Note: the PDK is modified. The flow below ran on ASAP7 with modified .lib files, in which the cells' delays, pin capacitances and power were randomly rescaled. The results are therefore not those of the original ASAP7. The other PDK files (.lef, .gds, wire RC) are unchanged.

<file path="src/rtl/regfile_sweep.sv">
// Parametrised multi-port register file with write handshake, HI/LO and a sequential bulk-clear sweep.
// Optional read/HI/LO write-through forwarding is enabled by defining REGFILE_BYPASS_EN.

module regfile_sweep_chk #(
   parameter int ADDR_W = 5
) (
   input logic              Clk,
   input logic              clr_n,
   input logic              busy,
   input logic              wr_ready,
   input logic [ADDR_W-1:0] idx
);
   localparam logic [ADDR_W-1:0] IDX_LAST = {ADDR_W{1'b1}};

   a_ready_busy: assert property (@(posedge Clk) disable iff (!clr_n) busy == !wr_ready);
   a_idx_nonzero: assert property (@(posedge Clk) disable iff (!clr_n) busy |-> (idx != {ADDR_W{1'b0}}));
   a_sweep_ends: assert property (@(posedge Clk) disable iff (!clr_n) (busy && (idx == IDX_LAST)) |=> !busy);
endmodule

module regfile_sweep #(
   parameter int DATA_W = 32,
   parameter int ADDR_W = 5,
   parameter int NRD    = 2
) (
   input  logic                  Clk,
   input  logic                  clr_n,
   input  logic [NRD*ADDR_W-1:0] ra,
   output logic [NRD*DATA_W-1:0] rd,
   input  logic                  wr_valid,
   output logic                  wr_ready,
   input  logic [ADDR_W-1:0]     wr_addr,
   input  logic [DATA_W-1:0]     wr_data,
   input  logic                  hi_we,
   input  logic                  lo_we,
   input  logic [DATA_W-1:0]     hilo_data,
   output logic [DATA_W-1:0]     hi,
   output logic [DATA_W-1:0]     lo,
   input  logic                  clr_req,
   output logic                  busy
);
   localparam int DEPTH = 2**ADDR_W;
   localparam logic [0:0] ST_IDLE  = 1'b0;
   localparam logic [0:0] ST_SWEEP = 1'b1;
   localparam logic [ADDR_W-1:0] IDX_ZERO  = {ADDR_W{1'b0}};
   localparam logic [ADDR_W-1:0] IDX_FIRST = {{(ADDR_W-1){1'b0}}, 1'b1};
   localparam logic [ADDR_W-1:0] IDX_LAST  = {ADDR_W{1'b1}};

   logic [0:0]        state_r;
   logic [ADDR_W-1:0] idx_r;
   logic              busy_r;
   logic              wr_ready_r;
   logic [DATA_W-1:0] regs_r [DEPTH];
   logic [DATA_W-1:0] hi_r;
   logic [DATA_W-1:0] lo_r;
   logic              wr_fire_s;
   logic              sweep_s;

   assign wr_fire_s = wr_valid & wr_ready_r;
   assign sweep_s   = (state_r == ST_SWEEP);
   assign busy      = busy_r;
   assign wr_ready  = wr_ready_r;

   // Sweep sequencer: IDLE <-> SWEEP, walking idx from 1 up to the last register without wrapping
   always_ff @(posedge Clk) begin
      if (!clr_n) begin
         state_r    <= ST_IDLE;
         idx_r      <= IDX_ZERO;
         busy_r     <= 1'b0;
         wr_ready_r <= 1'b1;
      end else begin
         case (state_r)
            ST_IDLE: begin
               if (clr_req) begin
                  state_r    <= ST_SWEEP;
                  idx_r      <= IDX_FIRST;
                  busy_r     <= 1'b1;
                  wr_ready_r <= 1'b0;
               end else begin
                  state_r    <= ST_IDLE;
               end
            end
            ST_SWEEP: begin
               if (idx_r == IDX_LAST) begin
                  state_r    <= ST_IDLE;
                  idx_r      <= IDX_ZERO;
                  busy_r     <= 1'b0;
                  wr_ready_r <= 1'b1;
               end else begin
                  idx_r      <= idx_r + IDX_FIRST;
               end
            end
            default: begin
               state_r    <= ST_IDLE;
               idx_r      <= IDX_ZERO;
               busy_r     <= 1'b0;
               wr_ready_r <= 1'b1;
            end
         endcase
      end
   end

   // Register array: handshake writes in IDLE, one cleared entry per cycle in SWEEP
   always_ff @(posedge Clk) begin
      if (!clr_n) begin
         for (int i = 0; i < DEPTH; i++) begin
            regs_r[i] <= {DATA_W{1'b0}};
         end
      end else begin
         if (wr_fire_s && (wr_addr != IDX_ZERO)) begin
            regs_r[wr_addr] <= wr_data;
         end else if (sweep_s) begin
            regs_r[idx_r] <= {DATA_W{1'b0}};
         end
      end
   end

   // HI/LO holding registers, untouched by the sweep
   always_ff @(posedge Clk) begin
      if (!clr_n) begin
         hi_r <= {DATA_W{1'b0}};
         lo_r <= {DATA_W{1'b0}};
      end else begin
         if (hi_we) begin
            hi_r <= hilo_data;
         end
         if (lo_we) begin
            lo_r <= hilo_data;
         end
      end
   end

   // Combinational read ports; address 0 always reads zero
   always_comb begin
      rd = {(NRD*DATA_W){1'b0}};
      for (int k = 0; k < NRD; k++) begin
         if (ra[k*ADDR_W +: ADDR_W] == IDX_ZERO) begin
            rd[k*DATA_W +: DATA_W] = {DATA_W{1'b0}};
`ifdef REGFILE_BYPASS_EN
         end else if (wr_fire_s && (wr_addr == ra[k*ADDR_W +: ADDR_W])) begin
            rd[k*DATA_W +: DATA_W] = wr_data;
`endif
         end else begin
            rd[k*DATA_W +: DATA_W] = regs_r[ra[k*ADDR_W +: ADDR_W]];
         end
      end
   end

   // HI/LO output view
   always_comb begin
`ifdef REGFILE_BYPASS_EN
      if (hi_we) begin
         hi = hilo_data;
      end else begin
         hi = hi_r;
      end
      if (lo_we) begin
         lo = hilo_data;
      end else begin
         lo = lo_r;
      end
`else
      hi = hi_r;
      lo = lo_r;
`endif
   end

   regfile_sweep_chk #(.ADDR_W(ADDR_W)) u_chk (
      .Clk      (Clk),
      .clr_n    (clr_n),
      .busy     (busy_r),
      .wr_ready (wr_ready_r),
      .idx      (idx_r)
   );
endmodule
</file>
<file path="config.mk">
export PLATFORM = asap7
export DESIGN_NAME = regfile_sweep
export DESIGN_NICKNAME = d
export VERILOG_FILES = /design/src/rtl/regfile_sweep.sv
export SDC_FILE = /design/constraint.sdc
export NUM_CORES = 2
export LEC_CHECK = 0
export BUFFER_PORTS_ARGS = -buffer_cell BUFx4_ASAP7_75t_R
export CAP_MARGIN = 20
export CORE_UTILIZATION = 30
export CORNER = TC
export CTS_CLUSTER_DIAMETER = 20
export DETAILED_ROUTE_END_ITERATION = 10
export GPL_TIMING_DRIVEN = 1
export SLEW_MARGIN = 15
export SYNTH_ARGS = -nofsm -noshare
export SYNTH_HDL_FRONTEND = slang
export SYNTH_HIERARCHICAL = 1
export SYNTH_MINIMUM_KEEP_SIZE = 0
export SYNTH_SLANG_ARGS = --single-unit
export TC_NLDM_LIB_FILES = /design/modified/asap7sc7p5t_AO_RVT_TT_nldm_211120.lib /design/modified/asap7sc7p5t_INVBUF_RVT_TT_nldm_220122.lib /design/modified/asap7sc7p5t_OA_RVT_TT_nldm_211120.lib /design/modified/asap7sc7p5t_SIMPLE_RVT_TT_nldm_211120.lib /design/modified/asap7sc7p5t_SEQ_RVT_TT_nldm_220123.lib
</file>
<file path="constraint.sdc">
# times in ps, capacitances in fF
create_clock -name Clk -period 220 [get_ports Clk]
set_clock_uncertainty 20 [all_clocks]
set_input_delay 11 -clock Clk [delete_from_list [all_inputs] [get_ports Clk]]
set_output_delay 11 -clock Clk [all_outputs]
set_load 5 [all_outputs]
</file>
<file path="asap7_excerpts/config.mk">
# Excerpt of asap7/config.mk
# The design's config.mk overrides what is set with ?=.
export DONT_USE_CELLS          = *x1p*_ASAP7* *xp*_ASAP7*
export DONT_USE_CELLS          += SDF* ICG*
export PLACE_DENSITY ?= 0.60
export MIN_ROUTING_LAYER       ?= M2
export MIN_CLK_ROUTING_LAYER   ?= M4
export MAX_ROUTING_LAYER       ?= M7
</file>
<file path="asap7_excerpts/tech.lef">
# Excerpt of asap7/lef/asap7_tech_1x_201209.lef
LAYER M2
  TYPE ROUTING ;
  DIRECTION HORIZONTAL ;
  WIDTH 0.018 ;
  PITCH 0.045 0.036 ;
END M2
LAYER M3
  TYPE ROUTING ;
  DIRECTION VERTICAL ;
  PITCH 0.036 ;
  WIDTH 0.018 ;
END M3
LAYER M4
  TYPE ROUTING ;
  DIRECTION HORIZONTAL ;
  PITCH 0.048 ;
  WIDTH 0.024 ;
END M4
LAYER M5
  TYPE ROUTING ;
  DIRECTION VERTICAL ;
  PITCH 0.048 ;
  WIDTH 0.024 ;
END M5
LAYER M6
  TYPE ROUTING ;
  DIRECTION HORIZONTAL ;
  PITCH 0.064 ;
  WIDTH 0.032 ;
END M6
LAYER M7
  TYPE ROUTING ;
  DIRECTION VERTICAL ;
  PITCH 0.064 ;
  WIDTH 0.032 ;
  TYPE ROUTING ;
  DIRECTION VERTICAL ;
END M7
# Excerpt of asap7/lef/asap7sc7p5t_28_R_1x_220121a.lef
SITE asap7sc7p5t
  CLASS CORE ;
  SIZE 0.054 BY 0.270 ;
END asap7sc7p5t
</file>
<file path="asap7_excerpts/setRC.tcl">
# Excerpt of asap7/setRC.tcl
# kohm/um and fF/um, for estimates until the routed wires are extracted.
set_layer_rc -layer M2 -resistance 4.62311E-02 -capacitance 1.84542E-01
set_layer_rc -layer M3 -resistance 3.63251E-02 -capacitance 1.53955E-01
set_layer_rc -layer M4 -resistance 2.03083E-02 -capacitance 1.89434E-01
set_layer_rc -layer M5 -resistance 1.93005E-02 -capacitance 1.71593E-01
set_layer_rc -layer M6 -resistance 1.18619E-02 -capacitance 1.76146E-01
set_layer_rc -layer M7 -resistance 1.25311E-02 -capacitance 1.47030E-01
set_wire_rc -signal -resistance 3.23151E-02 -capacitance 1.73323E-01
set_wire_rc -clock -resistance 5.13971E-02 -capacitance 1.44549E-01
</file>
<file path="asap7_excerpts/modified/cells.lib">
/* modified .lib: these are not the original PDK's values */
/* An excerpt, not the whole library; the values are the modified ones that the flow read. It holds,
   for a selection of cell families, the type with the most instances after synthesis. It also
   covers part of the worst setup path after synthesis. Some of that path's arcs have their delay
   table, with only the index points near the path's slews and loads. Further tables are examples,
   with their first few index points only. Units and nominal conditions, the same in each file, are
   given once. Other cells, attributes and tables are omitted. */
/* /design/modified/asap7sc7p5t_AO_RVT_TT_nldm_211120.lib (modified) */
library (asap7sc7p5t_AO_RVT_TT_nldm_211120) {
  delay_model : table_lookup;
  capacitive_load_unit (1,ff);
  leakage_power_unit : "1pW";
  time_unit : "1ps";
  voltage_unit : "1V";
  nom_voltage : 0.7;
  lu_table_template (delay_template_7x7_x1) {
    variable_1 : input_net_transition;
    variable_2 : total_output_net_capacitance;
  }
  power_lut_template (power_template_7x7_x1) {
    variable_1 : input_transition_time;
    variable_2 : total_output_net_capacitance;
  }
  cell (AO21x1_ASAP7_75t_R) {
    area : 0.08748;
    leakage_power () {
      value : 155.306;
    }
    pin (Y) {
      direction : output;
      function : "(A1 * A2) + (B)";
      timing () {
        related_pin : "A1";
        timing_sense : positive_unate;
        timing_type : combinational;
        cell_rise (delay_template_7x7_x1) {
          index_1 ("5, 10, 20");
          index_2 ("0.72, 1.44, 2.88");
          values ( \
            "9.59224, 11.475, 14.896", \
            "10.2296, 12.1114, 15.5294", \
            "11.4004, 13.2842, 16.7091" \
          );
        }
      }
      internal_power () {
        related_pin : "B";
        when : "(!A1 * !A2)";
        rise_power (power_template_7x7_x1) {
          index_1 ("5, 10");
          index_2 ("0.72, 1.44, 2.88");
          values ( \
            "0.0737826, 0.076742, 0.0791648", \
            "0.0707458, 0.073538, 0.0760499" \
          );
        }
      }
    }
    pin (A1) {
      direction : input;
      capacitance : 0.505983;
    }
    pin (A2) {
      direction : input;
      capacitance : 0.518718;
    }
    pin (B) {
      direction : input;
      capacitance : 0.519371;
    }
  }
}
/* /design/modified/asap7sc7p5t_INVBUF_RVT_TT_nldm_220122.lib (modified) */
library (asap7sc7p5t_INVBUF_RVT_TT_nldm_211120) {
  lu_table_template (delay_template_7x7_x1) {
    variable_1 : input_net_transition;
    variable_2 : total_output_net_capacitance;
  }
  cell (BUFx2_ASAP7_75t_R) {
    area : 0.0729;
    leakage_power () {
      value : 185.539;
    }
    pin (Y) {
      direction : output;
      function : "A";
      timing () {
        related_pin : "A";
        timing_sense : positive_unate;
        timing_type : combinational;
        cell_rise (delay_template_7x7_x1) {
          index_1 ("5, 10, 20, 40");
          index_2 ("1.44, 2.88, 5.76, 11.52");
          values ( \
            "11.826, 14.1413, 18.3136, 26.3014", \
            "13.0674, 15.3341, 19.5828, 27.523", \
            "15.3233, 17.6053, 21.7592, 29.6975", \
            "19.0641, 21.4176, 25.6148, 33.5871" \
          );
        }
        cell_fall (delay_template_7x7_x1) {
          index_1 ("5, 10");
          index_2 ("2.88, 5.76");
          values ( \
            "14.8472, 18.4785", \
            "16.025, 19.6568" \
          );
        }
      }
    }
    pin (A) {
      direction : input;
      capacitance : 0.432766;
    }
  }
  cell (INVx1_ASAP7_75t_R) {
    area : 0.04374;
    leakage_power () {
      value : 57.8094;
    }
    pin (Y) {
      direction : output;
      function : "!A";
      timing () {
        related_pin : "A";
        timing_sense : negative_unate;
        timing_type : combinational;
        cell_rise (delay_template_7x7_x1) {
          index_1 ("5, 10, 20");
          index_2 ("0.72, 1.44");
          values ( \
            "4.42058, 6.2984", \
            "5.56759, 7.43418", \
            "7.41965, 9.7719" \
          );
        }
      }
    }
    pin (A) {
      direction : input;
      capacitance : 0.502142;
    }
  }
}
/* /design/modified/asap7sc7p5t_OA_RVT_TT_nldm_211120.lib (modified) */
library (asap7sc7p5t_OA_RVT_TT_nldm_211120) {
  lu_table_template (delay_template_7x7_x1) {
    variable_1 : input_net_transition;
    variable_2 : total_output_net_capacitance;
  }
  power_lut_template (power_template_7x7_x1) {
    variable_1 : input_transition_time;
    variable_2 : total_output_net_capacitance;
  }
  cell (OA211x2_ASAP7_75t_R) {
    area : 0.11664;
    leakage_power () {
      value : 194.889;
    }
    pin (Y) {
      direction : output;
      function : "(A1 * B * C) + (A2 * B * C)";
      timing () {
        related_pin : "A1";
        timing_sense : positive_unate;
        timing_type : combinational;
        cell_fall (delay_template_7x7_x1) {
          index_1 ("5, 10, 20");
          index_2 ("1.44, 2.88");
          values ( \
            "15.8469, 17.8277", \
            "16.4519, 18.4178", \
            "17.6231, 19.5995" \
          );
        }
      }
      internal_power () {
        related_pin : "C";
        when : "(!A1 * A2 * B)";
        rise_power (power_template_7x7_x1) {
          index_1 ("5, 10, 20");
          index_2 ("1.44, 2.88, 5.76");
          values ( \
            "0.138663, 0.143217, 0.149037", \
            "0.13721, 0.141868, 0.148087", \
            "0.136176, 0.140476, 0.146321" \
          );
        }
      }
    }
    pin (A1) {
      direction : input;
      capacitance : 0.42464;
    }
    pin (A2) {
      direction : input;
      capacitance : 0.44971;
    }
    pin (B) {
      direction : input;
      capacitance : 0.342616;
    }
    pin (C) {
      direction : input;
      capacitance : 0.351875;
    }
  }
}
/* /design/modified/asap7sc7p5t_SIMPLE_RVT_TT_nldm_211120.lib (modified) */
library (asap7sc7p5t_SIMPLE_RVT_TT_nldm_211120) {
  lu_table_template (delay_template_7x7_x1) {
    variable_1 : input_net_transition;
    variable_2 : total_output_net_capacitance;
  }
  cell (AND3x1_ASAP7_75t_R) {
    area : 0.08748;
    leakage_power () {
      value : 111.844;
    }
    pin (Y) {
      direction : output;
      function : "(A * B * C)";
      timing () {
        related_pin : "A";
        timing_sense : positive_unate;
        timing_type : combinational;
        cell_rise (delay_template_7x7_x1) {
          index_1 ("5, 10, 20");
          index_2 ("0.72, 1.44, 2.88");
          values ( \
            "14.2371, 16.6956, 20.9002", \
            "15.0794, 17.5687, 21.725", \
            "16.9423, 19.3601, 23.5573" \
          );
        }
      }
    }
    pin (A) {
      direction : input;
      capacitance : 0.436419;
    }
    pin (B) {
      direction : input;
      capacitance : 0.409231;
    }
    pin (C) {
      direction : input;
      capacitance : 0.408695;
    }
  }
  cell (NAND2x1_ASAP7_75t_R) {
    area : 0.08748;
    leakage_power () {
      value : 75.7255;
    }
    pin (Y) {
      direction : output;
      function : "(!A) + (!B)";
      timing () {
        related_pin : "B";
        timing_sense : negative_unate;
        timing_type : combinational;
        cell_fall (delay_template_7x7_x1) {
          index_1 ("20, 40");
          index_2 ("0.72, 1.44");
          values ( \
            "9.70501, 12.4534", \
            "12.2585, 16.0542" \
          );
        }
      }
    }
    pin (A) {
      direction : input;
      capacitance : 1.01989;
    }
    pin (B) {
      direction : input;
      capacitance : 1.02004;
    }
  }
  cell (NOR2x1_ASAP7_75t_R) {
    area : 0.08748;
    leakage_power () {
      value : 105.04;
    }
    pin (Y) {
      direction : output;
      function : "(!A * !B)";
      timing () {
        related_pin : "A";
        timing_sense : negative_unate;
        timing_type : combinational;
        cell_rise (delay_template_7x7_x1) {
          index_1 ("5, 10");
          index_2 ("0.72, 1.44");
          values ( \
            "5.50771, 7.17269", \
            "6.40001, 8.07812" \
          );
        }
      }
    }
    pin (A) {
      direction : input;
      capacitance : 0.881197;
    }
    pin (B) {
      direction : input;
      capacitance : 0.895118;
    }
  }
  cell (OR3x1_ASAP7_75t_R) {
    area : 0.08748;
    leakage_power () {
      value : 118.544;
    }
    pin (Y) {
      direction : output;
      function : "(A) + (B) + (C)";
    }
    pin (A) {
      direction : input;
      capacitance : 0.508698;
    }
    pin (B) {
      direction : input;
      capacitance : 0.475633;
    }
    pin (C) {
      direction : input;
      capacitance : 0.475879;
    }
  }
  cell (OR4x1_ASAP7_75t_R) {
    area : 0.10206;
    pin (Y) {
      direction : output;
      function : "(A) + (B) + (C) + (D)";
      timing () {
        related_pin : "B";
        timing_sense : positive_unate;
        timing_type : combinational;
        cell_fall (delay_template_7x7_x1) {
          index_1 ("5, 10");
          index_2 ("0.72, 1.44, 2.88");
          values ( \
            "30.5608, 34.1816, 40.0665", \
            "31.4661, 35.0963, 40.9659" \
          );
        }
      }
    }
    pin (A) {
      direction : input;
      capacitance : 0.51271;
    }
    pin (B) {
      direction : input;
      capacitance : 0.474595;
    }
    pin (C) {
      direction : input;
      capacitance : 0.471088;
    }
    pin (D) {
      direction : input;
      capacitance : 0.48782;
    }
  }
  cell (XOR2x2_ASAP7_75t_R) {
    area : 0.16038;
    leakage_power () {
      value : 150.756;
    }
    pin (Y) {
      direction : output;
      function : "(A * !B) + (!A * B)";
      timing () {
        related_pin : "A";
        timing_sense : positive_unate;
        timing_type : combinational;
        when : "!B";
        cell_rise (delay_template_7x7_x1) {
          index_1 ("5, 10");
          index_2 ("1.44, 2.88, 5.76");
          values ( \
            "11.1987, 13.098, 16.3529", \
            "11.7851, 13.6831, 16.9381" \
          );
        }
      }
    }
    pin (A) {
      direction : input;
      capacitance : 0.801128;
    }
    pin (B) {
      direction : input;
      capacitance : 0.845667;
    }
  }
}
/* /design/modified/asap7sc7p5t_SEQ_RVT_TT_nldm_220123.lib (modified) */
library (asap7sc7p5t_SEQ_RVT_TT_nldm_220123) {
  lu_table_template (delay_template_7x7) {
    variable_1 : input_net_transition;
    variable_2 : total_output_net_capacitance;
  }
  power_lut_template (passive_power_template_7x1) {
    variable_1 : input_transition_time;
  }
  cell (DFFHQNx1_ASAP7_75t_R) {
    area : 0.2916;
    leakage_power () {
      value : 172.303;
    }
    pin (QN) {
      direction : output;
      function : "IQN";
      timing () {
        related_pin : "CLK";
        timing_sense : non_unate;
        timing_type : rising_edge;
        cell_rise (delay_template_7x7) {
          index_1 ("5, 10");
          index_2 ("0.72, 1.44, 2.88");
          values ( \
            "24.8494, 27.432, 31.6383", \
            "25.764, 28.3495, 32.5567" \
          );
        }
      }
    }
    pin (CLK) {
      direction : input;
      capacitance : 0.403526;
      internal_power () {
        when : "(!D * !QN)";
        fall_power (passive_power_template_7x1) {
          index_1 ("5, 10");
          values ( \
            "0.418901, 0.416396" \
          );
        }
      }
    }
    pin (D) {
      direction : input;
      capacitance : 0.474999;
    }
    ff (IQN,IQNN) {
      clocked_on : "CLK";
      next_state : "!D";
    }
  }
}
</file>
# results with the modified .lib
# The excerpt's cells in the synthesized netlist
synth_cell_usage:
  columns: ["cell_type", "count", "area_um2"]
  rows:
  - ["AO21x1", 1147, 100.340]
  - ["INVx1", 1119, 48.945]
  - ["AND3x1", 1118, 97.803]
  - ["DFFHQNx1", 1096, 319.594]
  - ["OA211x2", 1057, 123.288]
  - ["NAND2x1", 1054, 92.204]
  - ["BUFx2", 914, 66.631]
  - ["OR3x1", 379, 33.155]
  - ["NOR2x1", 113, 9.885]
  - ["OR4x1", 32, 3.266]
  - ["XOR2x2", 1, 0.160]
  - ["types not in the excerpt (22)", 505, 51.249]
  - ["all cells", 8535, 946.519]

# Cell delays on the worst setup path before layout
# Ideal clock, no wire load.
synth_launch:
  path_kind: "in2out"
  input_arrival_ps: 11.0
synth_path_arcs:
  columns: ["cell_type", "pins", "edges", "in_slew_ps", "load_fF", "arc_delay_ps", "t_out_ps"]
  rows:
  - ["BUFx2", "A -> Y", "rise -> rise", 0.0, 2.67, 12.6, 23.6]
  - ["BUFx2", "A -> Y", "rise -> rise", 10.9, 4.91, 18.5, 42.1]
  - ["BUFx2", "A -> Y", "rise -> rise", 17.5, 9.60, 26.5, 68.6]
  - ["BUFx2", "A -> Y", "rise -> rise", 31.4, 8.77, 28.1, 96.7]
  - ["BUFx2", "A -> Y", "rise -> rise", 29.0, 6.85, 25.0, 121.7]
  - ["NAND2x1", "B -> Y", "rise -> fall", 23.4, 0.34, 8.6, 130.4]
  - ["OA211x2", "C -> Y", "fall -> fall", 9.5, 0.47, 17.9, 148.2]
  - ["OR4x1", "B -> Y", "fall -> fall", 6.1, 0.42, 29.3, 177.5]
  - ["OA211x2", "A1 -> Y", "fall -> fall", 10.6, 0.43, 15.1, 192.7]
  - ["BUFx2", "A -> Y", "fall -> fall", 6.1, 5.00, 17.8, 210.4]
synth_capture:
  arrival_time_ps: 210.4
  required_ps: 189.0
  slack_ps: -21.4

# results with the modified .lib
==> out/results.ini <==
[final_layout]
nNetsFinal=9555
area_growth_pct=20.7
n_antenna_cell=0
stdcell_count=10200
drive_above_1_share_pct=36.2

[synthesis]
synth_comb_area_leader=simple AND/OR/NAND/NOR gates
postSynthCellCount=8535
ys_types=33
netlist.area_leader.share_pct=33.8
synth_area_sq_um=947
yosys.area.top_type=DFFHQNx1
ys_seq_area_share_pct=33.8
synth-async-reset-ratio_pct=0
synthXorXnorAreaFrac_pct=0.0169
yosys-top-cells-area=DFFHQNx1 34%, OA211x2 13%, AO21x1 11%
ys_seq_elements=1096
syn-num-nets=8620
synth_fa_ha_area_share_pct=0
syn_avg_cell_area_sq_um=0.111
ys_warn_count=32
synth-simple-area-share_pct=27.5
ys.flop_type=DFFHQNx1
synth_compound_area_share_pct=26.0

[power_and_ir_drop]
p_sw_share_pct=31.8
leakage_nw=1420
powerDensity_mw_per_mm2=9990
p_clk_share_pct=39.8
intPower_w=0.00779
power.switching_w=0.00363
p_seq_share_pct=39.2
comb_power_share_pct=21.0
peakVddDrop_mv=6.71

[critical_path]
max_stage_delay_ps=50
worst_setup_path_start_kind=flip-flop
reg2reg_to=regs_r[16][14]
cp.required_ps=189
crit_fanout=2
critPathCaptureType=output port
rr_worst_depth=10
timing.rr.start=state_r
cpMaxStageDelayCell=OR5x1
ff2ff_setup_slack_ps=-23
crit_path_cell_trace=NAND2x1, OA211x2, OR3x1, AND3x1, OR5x1, OA211x2, BUFx6f
crit_family=simple AND/OR/NAND/NOR gates
setup.worst_path.start=regs_r[29][14]
cp.buffers_inverters=1
cp_num_cells=7
arrival_ps=251
criticalPathCategory=flip-flop to output port
crit_path_frequent_cell=OA211x2

[clock_network]
cts.sinks=1096
cts_root_buf=BUFx16f
h-tree-depth=3
cts_buffers=73
cts.path.max_buffers=3
path_clk_slew_ps=11
clock_latency_ps=65
cts_tree=done

[sta]
slew_headroom_pct=6.01
timing.final.max_slew_violations=0
worst_slack_ps=-61.9
hold_viol_final=0
worst_pin_slew_ps=301
fin_crit_sh_pct=128
finalCriticalPeriod_ps=282
fmax_ghz=3.55
rsz0062_at_grt=yes
setup_viol=802

[worst_hold_path]
whs_endpoint=regs_r[0][21]
hp-start=regs_r[0][21]
holdCritPathClass=flip-flop to flip-flop
hold_path_depth=1

[global_route]
gr-usage-all-layers_pct=12.8
grt_pass1_wl_microns=51400
grt_overflow_total=0
grt_pass1_vias=73300
grt_max_degree=141

[floorplanning]
die_y_microns=58.2
ios=215
coreArea_sq_mm=0.00314
dieArea_sq_mm=0.00338
die_x_microns=58.2
num_rows=207
initial_core_util_pct=30.2

[placed_design]
place_ws_ps=-72.2
hpwl_microns=26000
finalWeightedCongestion=0.626
placed_cells=9369
io_buffers=214

[route]
wirelength_microns=38800
drc=0
ant_nets=0
post_drt_wl_per_cell_microns=3.82
avgViaCountPerCell=8.91
drt_iter0_markers=2741
vias=90400
first_pass_iters=5

[outcome]
violations=negative setup slack
outcome=finished, violations left

[job]
drv_cap=0

## cell families after synthesis
group / count (synthesis)
buf+inv: 2085
simple gates: 2947
compound gates: 2406
xor+xnor: 1
flops: 1096
## routing by layer
layer  routed length [microns]  vias to the layer above  share of wire [%]  global-route usage, %
M1                           -                    30700                  -                      -
M2                       12600                    49500                 32                   28.9
M3                       18100                     9236                 47                   25.7
M4                        6850                      878                 18                   5.15
M5                        1290                       21                3.3                   2.54
M6                          13                       11              0.034                0.00543
M7                          35                        -              0.090                 0.0906
## state kept, by name (all words and copies together) (netlist names)
register  flops
regs_r     1024
idx_r         5
lo           32
wr_ready      1
busy          1
hi           32
state_r       1
## final cells by class
cell class / instances / area (sq um)
fillers: 14200 / 1990
multi-input cells: 5354 / 511
flip-flops and latches: 1096 / 320
repair buffers: 1825 / 202
inverters: 1120 / 49.3
clock buffers: 102 / 37.8
well taps: 623 / 18.2
clock inverters: 32 / 4.14
## per-stage QoR
stage / power, W / area (sq um) / setup TNS (ps) / hold WS [ps] / util [%]
global placement: 0.00669 / 1020 / -58934 / 6.01 / 32.7
global route: 0.0116 / 1140 / -11147 / 2.35 / 36.4
detailed placement: 0.00669 / 1020 / -60497 / 6.10 / 32.7
finish: 0.0114 / 1140 / -9445 / 5.24 / 36.4
floorplan: 0.00604 / 948 / -12057 / -4.36 / -
CTS: 0.0113 / 1120 / -6134 / 0.416 / 35.7
## repair_timing
action	4_1_cts	5_1_grt
gates cloned	15	26
resized for setup	250	251
hold endpoints to repair	1064	0
pin swaps	350	254
setup buffers	104	95
endpoints found under the setup margin	547	953
hold buffers	435	0
## cells in the final DEF, fill, tap and decap left out, types with 89 or more instances in the layout
master	count
AO21x1	1130
INVx1	1113
DFFHQNx1	1096
AND3x1	1095
OA211x2	1057
NAND2x1	1049
BUFx3	615
BUFx6f	507
BUFx2	435
OR3x1	379
AND2x2	171
BUFx4	157
OA21x2	137
NOR2x1	111
BUFx12f	89
## synth_stat cells, types with 2 or more instances
master    count
OR3x1       379
AO33x2       29
NAND2x2       9
AND4x1        8
AO32x1       22
OA21x2      137
INVx1      1119
OA211x2    1057
AO221x1       3
NAND2x1    1054
OR2x2         6
AO21x1     1147
OR4x1        32
DFFHQNx1   1096
AO22x1        2
AND3x1     1118
AOI21x1       5
NOR2x1      113
BUFx3        43
OAI21x1       2
BUFx2       914
BUFx6f        8
AND2x2      193
OR5x1        30
## worst max-delay path by stage
| stage | end | slack (ps) |
|---|---|---|
| global route | rd[14] | -70 |
| CTS | rd[14] | -74 |
| finish | rd[14] | -62 |
| global placement | regs_r[29][23] | -70 |
| floorplan | regs_r[22][10] | -17 |
| detailed placement | regs_r[21][15] | -72 |
## power by group through the flow
stage	clock (W)	combinational (W)	sequential, W
after floorplan	0	0.00147	0.00457
after global placement	0	0.00211	0.00457
after detailed placement	0	0.00212	0.00457
after CTS	0.00451	0.00230	0.00448
after global routing	0.00469	0.00246	0.00447
final	0.00454	0.00240	0.00447
Note: power is estimated with default switching activity, not from simulation.
